[config.mk]
export PLATFORM = ihp-sg13g2
export DESIGN_NAME = vga_fb_arbiter
export DESIGN_NICKNAME = d
export VERILOG_FILES = /design/src/rtl/vga_arb_pkg.sv /design/src/rtl/vga_arb_tag_pipe.sv /design/src/rtl/vga_fb_arbiter.sv
export SDC_FILE = /design/constraint.sdc
export NUM_CORES = 1
export LEC_CHECK = 0
export ABC_AREA = 1
export BUFFER_PORTS_ARGS = -buffer_cell sg13g2_buf_2
export CAP_MARGIN = 20
export CORE_MARGIN = 20
export CORE_UTILIZATION = 40
export CTS_CLUSTER_DIAMETER = 200
export CTS_CLUSTER_SIZE = 6
export DETAILED_ROUTE_END_ITERATION = 6
export PLACE_DENSITY_LB_ADDON = 0.2
export SETUP_SLACK_MARGIN = 0.2
export SLEW_MARGIN = 15
export SYNTH_ARGS = -nofsm -noshare
export SYNTH_HDL_FRONTEND = slang
export SYNTH_HIERARCHICAL = 1
export SYNTH_SLANG_ARGS = --single-unit
[constraint.sdc]
create_clock -name clk -period 0.9 [get_ports clk]
set_clock_uncertainty 0.2 [all_clocks]
set_input_delay 0 -clock clk [delete_from_list [all_inputs] [get_ports clk]]
set_output_delay 0 -clock clk [all_outputs]
set_load 0.03 [all_outputs]
[src/rtl/vga_arb_pkg.sv]
// Shared types and constants for the VGA frame-buffer memory arbiter.
package vga_arb_pkg;

    localparam int unsigned ADDR_W_DEF = 11;
    localparam int unsigned DATA_W_DEF = 8;
    localparam int unsigned STAT_W_DEF = 16;
    localparam int unsigned READ_LAT   = 3;

    typedef enum logic [1:0] {
        ST_IDLE = 2'd0,
        ST_WAIT = 2'd1,
        ST_RD1  = 2'd2,
        ST_RD2  = 2'd3
    } arb_state_e;

    typedef enum logic {
        OWN_DISP = 1'b0,
        OWN_HOST = 1'b1
    } owner_e;

    typedef struct packed {
        logic   valid;
        owner_e owner;
    } tag_t;

endpackage

[src/rtl/vga_arb_tag_pipe.sv]
// Two-stage valid/owner delay line that follows each memory read and
// produces the read-data capture enables aligned with mem_rdata.
module vga_arb_tag_pipe
    import vga_arb_pkg::*;
(
    input  logic   clk,
    input  logic   rst,
    input  logic   i_valid,
    input  owner_e i_owner,
    output logic   o_cap_disp_c,
    output logic   o_cap_host_c
);

    tag_t r_s1;
    tag_t r_s2;

    // Stage 1 aligns with mem_addr, stage 2 aligns with mem_rdata
    always_ff @(posedge clk) begin
        if (rst) begin
            r_s1 <= '0;
            r_s2 <= '0;
        end else begin
            r_s1 <= '{valid: i_valid, owner: i_owner};
            r_s2 <= r_s1;
        end
    end

    assign o_cap_disp_c = r_s2.valid && (r_s2.owner == OWN_DISP);
    assign o_cap_host_c = r_s2.valid && (r_s2.owner == OWN_HOST);

endmodule

[src/rtl/vga_fb_arbiter.sv]
// Single-port image memory arbiter: display reads always win with a fixed
// 3-cycle latency; the host is served on idle (blanking) cycles.
// Optional macro VGA_ARB_STATS_EN adds the host_stall_cnt statistics port.
module vga_fb_arbiter
    import vga_arb_pkg::*;
#(
    parameter int unsigned ADDR_W = ADDR_W_DEF,
    parameter int unsigned DATA_W = DATA_W_DEF
`ifdef VGA_ARB_STATS_EN
    ,
    parameter int unsigned STAT_W = STAT_W_DEF
`endif
) (
    input  logic              clk,
    input  logic              rst,
    input  logic              disp_req,
    input  logic [ADDR_W-1:0] disp_addr,
    output logic              disp_rvalid,
    output logic [DATA_W-1:0] disp_rdata,
    input  logic              host_req,
    input  logic              host_we,
    input  logic [ADDR_W-1:0] host_addr,
    input  logic [DATA_W-1:0] host_wdata,
    output logic              host_ack,
    output logic              host_rvalid,
    output logic [DATA_W-1:0] host_rdata,
    output logic [ADDR_W-1:0] mem_addr,
    output logic              mem_we,
    output logic [DATA_W-1:0] mem_wdata,
    input  logic [DATA_W-1:0] mem_rdata
`ifdef VGA_ARB_STATS_EN
    ,
    output logic [STAT_W-1:0] host_stall_cnt
`endif
);

    arb_state_e        r_state;
    logic [ADDR_W-1:0] r_mem_addr;
    logic              r_mem_we;
    logic [DATA_W-1:0] r_mem_wdata;
    logic              r_host_ack;
    logic              r_disp_rvalid;
    logic [DATA_W-1:0] r_disp_rdata;
    logic              r_host_rvalid;
    logic [DATA_W-1:0] r_host_rdata;

    logic   w_decide;
    logic   w_host_go;
    logic   w_rd_issue;
    owner_e w_rd_owner;
    logic   w_cap_disp;
    logic   w_cap_host;

    // Host may only be granted in a decision state and when the display is idle
    assign w_decide   = (r_state == ST_IDLE) || (r_state == ST_WAIT);
    assign w_host_go  = w_decide && !disp_req && host_req;
    assign w_rd_issue = disp_req || (w_host_go && !host_we);
    assign w_rd_owner = disp_req ? OWN_DISP : OWN_HOST;

    // Arbitration FSM with registered memory command and host_ack
    always_ff @(posedge clk) begin
        if (rst) begin
            r_state     <= ST_IDLE;
            r_mem_addr  <= '0;
            r_mem_we    <= 1'b0;
            r_mem_wdata <= '0;
            r_host_ack  <= 1'b0;
        end else begin
            r_mem_we   <= 1'b0;
            r_host_ack <= 1'b0;
            case (r_state)
                ST_IDLE, ST_WAIT: begin
                    if (disp_req) begin
                        r_mem_addr <= disp_addr;
                        r_state    <= host_req ? ST_WAIT : ST_IDLE;
                    end else if (host_req) begin
                        r_mem_addr  <= host_addr;
                        r_mem_we    <= host_we;
                        r_mem_wdata <= host_wdata;
                        r_host_ack  <= 1'b1;
                        r_state     <= host_we ? ST_IDLE : ST_RD1;
                    end else begin
                        r_state <= ST_IDLE;
                    end
                end
                ST_RD1: begin
                    if (disp_req) r_mem_addr <= disp_addr;
                    r_state <= ST_RD2;
                end
                ST_RD2: begin
                    if (disp_req) r_mem_addr <= disp_addr;
                    r_state <= ST_IDLE;
                end
            endcase
        end
    end

    vga_arb_tag_pipe u_tag_pipe (
        .clk          (clk),
        .rst          (rst),
        .i_valid      (w_rd_issue),
        .i_owner      (w_rd_owner),
        .o_cap_disp_c (w_cap_disp),
        .o_cap_host_c (w_cap_host)
    );

    // Capture returning read data into the owner's output register
    always_ff @(posedge clk) begin
        if (rst) begin
            r_disp_rvalid <= 1'b0;
            r_disp_rdata  <= '0;
            r_host_rvalid <= 1'b0;
            r_host_rdata  <= '0;
        end else begin
            r_disp_rvalid <= w_cap_disp;
            r_host_rvalid <= w_cap_host;
            if (w_cap_disp) r_disp_rdata <= mem_rdata;
            if (w_cap_host) r_host_rdata <= mem_rdata;
        end
    end

    assign mem_addr    = r_mem_addr;
    assign mem_we      = r_mem_we;
    assign mem_wdata   = r_mem_wdata;
    assign host_ack    = r_host_ack;
    assign disp_rvalid = r_disp_rvalid;
    assign disp_rdata  = r_disp_rdata;
    assign host_rvalid = r_host_rvalid;
    assign host_rdata  = r_host_rdata;

`ifdef VGA_ARB_STATS_EN
    logic [STAT_W-1:0] r_stall_cnt;
    logic              w_stall;

    assign w_stall = w_decide && host_req && disp_req;

    // Saturating count of cycles the host lost arbitration to the display
    always_ff @(posedge clk) begin
        if (rst) begin
            r_stall_cnt <= '0;
        end else if (w_stall && (r_stall_cnt != {STAT_W{1'b1}})) begin
            r_stall_cnt <= r_stall_cnt + STAT_W'(1);
        end
    end

    assign host_stall_cnt = r_stall_cnt;
`endif

endmodule

==> run summary, run 1 <==
Of the cells placed in the final design, the portion with a size suffix greater than 1 is between 30% and 40%. The number of warnings reported in the yosys synthesis log is 4. The width of the chip is roughly 140 um. The commonest cells after synthesis are nand2_1, dfrbpq_1, nor2_1, inv_1, a21oi_1. The wire length on Metal3 came out at 3380 um. After layout, the worst setup slack is -86.1 ps. VDD sags by at most 8.29 mV. Summed over all instances, the cell type with the most area after synthesis is dfrbpq_1. The synthesized area per cell came out at about 16 sq um. The number of detailed-routing iterations run before antenna repair came out at 4. The fraction of the yosys area taken by sequential cells came out at 56.1%.

For this design, the slowest cell found on the critical path is dfrbpq_2. The total negative slack for setup checks came out at -1430 ps. After layout, the worst path uses 110% of the clock period.

The remaining max-slew budget at the tightest pin is 93.4%. The number of buffers inserted by port buffering is 81. The worst setup path is captured at a flop. After synthesis, the cell types taking the most area are dfrbpq_1, nand2_1, nor2_1. The total Metal4 wirelength after detailed routing is 42 um.

Counting stages on the worst path, the most repeated cell is nor2_1. The initial core utilization is 42.1%. The maximum root-to-sink buffer count is 2. Summed over all cells, the static leakage comes to 224 nW. The flow ran to the end, but the final reports show violations. The count of cell types in the netlist came out at 18. Grouping stages by cell kind, the critical path spends the most delay in simple AND/OR/NAND/NOR gates. The wire length per cell after detailed routing came out at 20.6 um. After detailed routing, the total wire length is approximately 9600 um. The Metal2 wire length came out at 6140 um.

After synthesis the netlist holds a flip-flop and latch count of 45. Setup repair after global routing could not meet its margin everywhere. The combined global-route utilization of all metal layers came out at slightly below 7%. The final count of negative-setup-slack endpoints came out at 26. In this run the standard cell core region covers around 9300 sq um. The combined area of all synthesized cells is 3930 sq um. The well-tap cell count is 0. The signal on the critical path passes through inv_2, nand2_2, nor2_2, buf_2, nor2_1, nor2_1.

The slew at the pin closest to its max-slew limit came out at between 150 and 200 ps. The total overflow reported by the global router is 0. In this design, the stage delay of the slowest critical-path cell is 200 ps. The max-slew violation count came out at 0. For the worst-skew pair, the clock arrives at the later sink with an insertion delay of around 220 ps. The overall via count from detail_route came out at 2062. Measured along the y axis, the die boundary spans 139 um. The tightest min-delay check is of the input pin to flop type.

The via count of the first global-routing pass came out at 2247. The post-layout minimum cycle time is 986 ps. The number of rows created at floorplan is 25. Counting tap cells, the placed design contains a total of 392 instances. The most frequently used cell type in the post-synthesis netlist is nand2_1. The worst path required time is 800 ps. The worst-case hold slack came out at -187 ps. The number of max-fanout violations in the final report is 0.

The hold-fix buffer count after cts is 36. The maximum clock frequency is 1010 MHz. The die covers 19400 sq um.

The placed cell area is 5150 sq um. The data arrival time of the critical path came out at approximately 900 ps. The number of buffers created by CTS came out at 9. The detailed router's first-iteration violation count came out at between 80 and 90. The clock sink count came out at 45.

The number of max-capacitance violations reported came out at 0. The number of ports placed on the die boundary is between 80 and 90. By startpoint and endpoint, the worst setup path is classified as flop to flop. The number of buffers and inverters on the critical path is 2. Of all nets on the critical path, the largest fanout is 5. The clock slew seen by the registers of the worst setup and hold paths is 50 ps. The overall power of the completed layout came out at 0.00459 W. Using the TritonRoute via totals, the vias-per-cell ratio works out to between 4 and 5. For this design the ratio of total power to cell area is 674 nW/um^2. The critical path startpoint category is a flop.

The number of hold violations in the final report came out at 40. From synthesis to final layout, the design area changed by 73.5%. The detailed-placement wirelength estimate came out at 6430 um.

The placer's final routability congestion estimate came out at between 0.5 and 0.6. With fillers left out, the area of the finished cells amounts to slightly below 7000 sq um. The gate count of the mapped netlist is 253. The initial antenna violation count is 0. The first global-routing pass estimated 14800 um of wire. After the last flow step, the layout net total stands at a little over 500.

The detailed-route DRC error count came out at 0. Among all flip-flop cells after synthesis, the most frequent one is dfrbpq_1. The count of antenna diodes in the layout came out at 0. The post-route non-filler standard cell count is 465. The checks that failed: hold timing, setup timing. The top cell type by area accounts for 56.1% of the synthesized area. The tree is rooted in a buf_4. The number of nets with antenna violations after routing came out at 0. The utilization after layout came out at 73.0%.

TritonCTS built the clock tree. The H-tree was split into 3 levels. Entering global routing, the biggest net connects 9 pins.
## per-stage QoR
stage,setup slack [ps],hold WS (ps)
6_report,-86.1,-187
4_1_cts,-59.6,-191
3_5_place_dp,-45.5,-13.4
2_1_floorplan,26.8,-147
3_3_place_gp,-21.1,-17.7
5_1_grt,-144,-194
## registers in the layout (all words and copies together) (netlist names)
name and count:
disp_rdata 8, host_rvalid 1, u_tag_pipe/r_s2 2, disp_rvalid 1
mem_wdata 8, host_ack 1, host_rdata 8, r_state 2
mem_addr 11, u_tag_pipe/r_s1 2, mem_we 1
## cell type report
class | instances | area (sq um)
tie | 45 | 327
sequential | 45 | 2280
timing repair buffer | 167 | 2430
inverter | 31 | 194
clock buffer | 13 | 160
fill | 437 | 2530
multi-input combinational | 161 | 1410
clock inverter | 3 | 16.3
## path summary, 6_finish.rpt
path	slack [ps]	start	end	depth (start not counted)
setup / recovery	-90	r_state[1]$_SDFF_PP0_	mem_wdata[3]$_SDFFE_PP0P_	6
hold / removal	-190	host_req	r_state[1]$_SDFF_PP0_	3
setup reg to reg	-90	r_state[1]$_SDFF_PP0_	mem_wdata[3]$_SDFFE_PP0P_	6
hold reg to reg	60	u_tag_pipe/r_s1[0]$_SDFF_PP0_	u_tag_pipe/r_s2[0]$_SDFF_PP0_	2
## per-layer routing
metal / global-route usage (%) / share of wire [%]
Metal2: 19.9 / 64
Metal3: 8.88 / 35
Metal4: 0 / 0.44
Metal5: 0 / 0
## power by group
part           internal [W]  switching (W)
Sequential          0.00286      0.0000541
Clock              0.000428       0.000455
Combinational      0.000454       0.000346
Total               0.00374       0.000855
## cell usage in the layout (no fill, tap or decap), types with 2 or more instances in the layout
cell,instances
tiehi,45
inv_2,8
nand2_2,5
inv_1,24
a21oi_1,17
dlygate4sd3_1,36
buf_8,46
buf_1,39
nor2_1,21
nand2_1,52
nor2_2,14
buf_4,12
nand3b_1,8
dfrbpq_2,40
nor2b_2,2
buf_2,46
inv_4,2
dfrbpq_1,5
nand3_1,12
o21ai_1,16
nor2b_1,11
## cells by family (layout without fill, tap and decap cells)
family	count (synthesis)	in the layout	share of synthesized area, %
and+or+nand+nor	127	127	26.9
DFF	45	45	56.1
other	2	45	0.369
buffers and inverters	45	214	8.77
AOI/OAI and AO/OA	34	34	7.85
## repair_timing
item                       in CTS  in global routing
setup buffers                  15                  6
resized for setup             112                 24
pin swaps                       7                  5
setup endpoints to repair      81                 81
hold endpoints to repair       45                 28
## worst min-delay path, cell delays in order
cell,delay (ps)
buf_2,80
nand3_1,60
a21oi_1,60
Power figures use the tool's default switching activity.
==> run 2, diff against run 1 <==
CORE_UTILIZATION = 31   (was 40)
==> run 2 against run 1 <==
Compared with the run above:
- the run still ends with hold timing, setup timing unresolved
- register-to-register slack hardly changed
- non-clock buffer count is 3 higher
- total power is 0.18% lower
- wire length hardly changed
- cell count is 0.43% higher
- design area is 0.16% lower
- die area is 20% higher
- critical path type unchanged
==> run summary, run 2 (synthesis results as in run 1) <==
The run finished, with violations left. The checks that failed: hold timing, setup timing. The endpoint of the worst setup timing path is mem_addr[10]$_SDFFE_PP0P_.

The hold-fix buffer count after cts is 39. The detailed router's first-iteration violation count came out at 105. The number of hold violations in the final report came out at 43. The max-slew violation count is 0. The via count of the first global-routing pass came out at 2209.

The combined global-route utilization of all metal layers is ~5.7%. The number of flip-flops under the largest register name is 11. In this run the remaining antenna-violating nets after routing total 0. Timing analysis after detailed placement gives a worst setup slack of -60.1 ps.

The initial core utilization came out at 31.9%. The number of filler cells placed in the layout came out at 687. Traced cell by cell, the critical path runs through nor2_2, inv_2, buf_8, nand2_1, nor2b_1, nor2_1. The width of the chip came out at 153 um. The maximum fanout along the worst path is 7. The areal power density over the cells came out at 673 nW/um^2. The floorplan step defined a die boundary enclosing 23300 sq um. Compared with the post-synthesis result, the final layout area differs by 73.2%.

The placer's final routability congestion estimate is 0.531. Tap insertion was completed with 0 tapcells. Setup repair after global routing could not meet its margin everywhere. The slack of the worst reg-to-reg path came out at -90 ps. The post-route netlist has between 30% and 40% of its cells at a drive strength greater than 1.

The final count of negative-setup-slack endpoints came out at 31. The pin count of the biggest net entering global routing came out at 9. The H-tree depth is 3.

The remaining max-slew budget at the tightest pin is 92.6%. The overall routed net length came out at around 9600 um. The standard cell with the maximum stage delay on the critical path is dfrbpq_2. The top cell types in the final layout, fill and taps aside, are nand2_1, buf_2, buf_8, tiehi, dlygate4sd3_1. The maximum root-to-sink buffer count is 2. The wire length per cell after detailed routing came out at 20.5 um. In this run the critical register-to-register path is launched from r_state[1]$_SDFF_PP0_. After floorplanning, the core was sized to cover 12300 sq um. The leakage power of the design came out at 407 nW. The number of ports placed on the die boundary is between 80 and 90. The critical path start-end classification is flop to flop.

The count of antenna diodes in the layout came out at 0. The number of max-fanout violations in the final report came out at 0. The HPWL after detailed placement is 6630 um. The number of buffers inserted by port buffering is 81.

The number of nets in the layout came out at roughly 500. The tree built by TritonCTS fans out to 45 sinks. The startpoint of the worst setup timing path is r_state[1]$_SDFF_PP0_. In the routed design, unresolved DRC markers number 0. The final critical path takes up 110% of the cycle. STA classifies the critical path startpoint as a flop. The delay contributed by the slowest stage of the critical path is 200 ps.

Among cell families on the critical path, the largest total delay comes from simple AND/OR/NAND/NOR gates. The tightest min-delay check is of the input pin to flop type. The number of max-capacitance violations reported came out at 0.

The clock slew seen by the registers of the worst setup and hold paths is 50 ps. The number of rows created at floorplan is 29. The detail-routed via count per cell is around 4.4. Buffers inserted during clock tree synthesis total 9.

At the pin with the least slew margin, the transition time is 185 ps. TritonCTS built the clock tree. The die height came out at 153 um.

The clock latency on the worst-skew pair is 230 ps. CTS placed an instance of buf_4 at the clock tree root. The overall via count from detail_route is 2072. The cell depth of the worst setup path is 6.

The initial antenna violation count came out at 0. The worst register-to-register path has a depth of 6. The final worst slack came out at -91.4 ps. The post-layout minimum cycle time came out at 991 ps. The global-route wire length before repair is 14600 um. The tightest hold path in the finished design has a slack of -199 ps. The number of buffers and inverters on the critical path came out at 2. Static timing analysis puts the maximum clock frequency at 1010 MHz. The type of element capturing the critical path is a flop. The data arrival time of the critical path came out at roughly 900 ps.

The number of detailed-routing iterations run before antenna repair came out at 4. STA puts the critical path data required time at 830 ps. The worst register-to-register path ends at mem_addr[10]$_SDFFE_PP0P_. The total overflow reported by the global router is 0. The worst-case IR drop observed on VDD is 7.48 mV.
[run 2: worst min-delay path, cell delays in order]
cell     delay [ps]
buf_2            70
nand3_1          60
a21oi_1          60
[run 2: final cells by class]
cell class              instances  area [sq um]  area share (%)
repair buffers                170          2480            36.5
flip-flops and latches         45          2260            33.3
multi-input cells             161          1380            20.2
tie cells                      45           327            4.80
inverters                      31           189            2.77
clock buffers                  12           152            2.24
clock inverters                 3          16.3           0.240
[run 2: timing repair]
action,4_1_cts,5_1_grt
setup buffers,16,5
pin swaps,4,7
endpoints found under the hold margin,43,43
gates resized for setup,115,9
endpoints found under the setup margin,81,81
[run 2: worst min-delay path by stage]
stage / end / from / cells after the start
floorplan: r_state[1]$_SDFF_PP0_ / rst / 1
global placement: disp_rdata[0]$_SDFFE_PP0P_ / mem_rdata[0] / 3
detailed placement: disp_rdata[4]$_SDFFE_PP0P_ / mem_rdata[4] / 3
CTS: r_state[1]$_SDFF_PP0_ / host_req / 3
global route: r_state[1]$_SDFF_PP0_ / host_req / 3
finish: r_state[1]$_SDFF_PP0_ / host_req / 3
[run 2: metrics by stage]
stage               cells  total power, W  TNS [ps]  cell area (sq um)  util [%]
global route          467         0.00478     -3750               6810      55.3
CTS                   462         0.00460     -1260               6710      54.5
global placement      392         0.00342      -394               5140      41.7
floorplan             296         0.00323         0               4380         -
detailed placement    392         0.00342      -844               5140      41.7
finish                467         0.00458     -1400               6810      55.3
[run 2: power by group]
group / internal [W] / switching (W) / total (W)
Combinational: 0.000459 / 0.000336 / 0.000795
Clock: 0.000415 / 0.000472 / 0.000887
Sequential: 0.00285 / 0.0000526 / 0.00290
[run 2: routing by layer]
layer	track usage (%)	up-vias	wire (um)
Metal1	-	1194	-
Metal2	16.3	864	5980
Metal3	7.70	14	3520
Metal4	0	0	57
Metal5	0	-	0
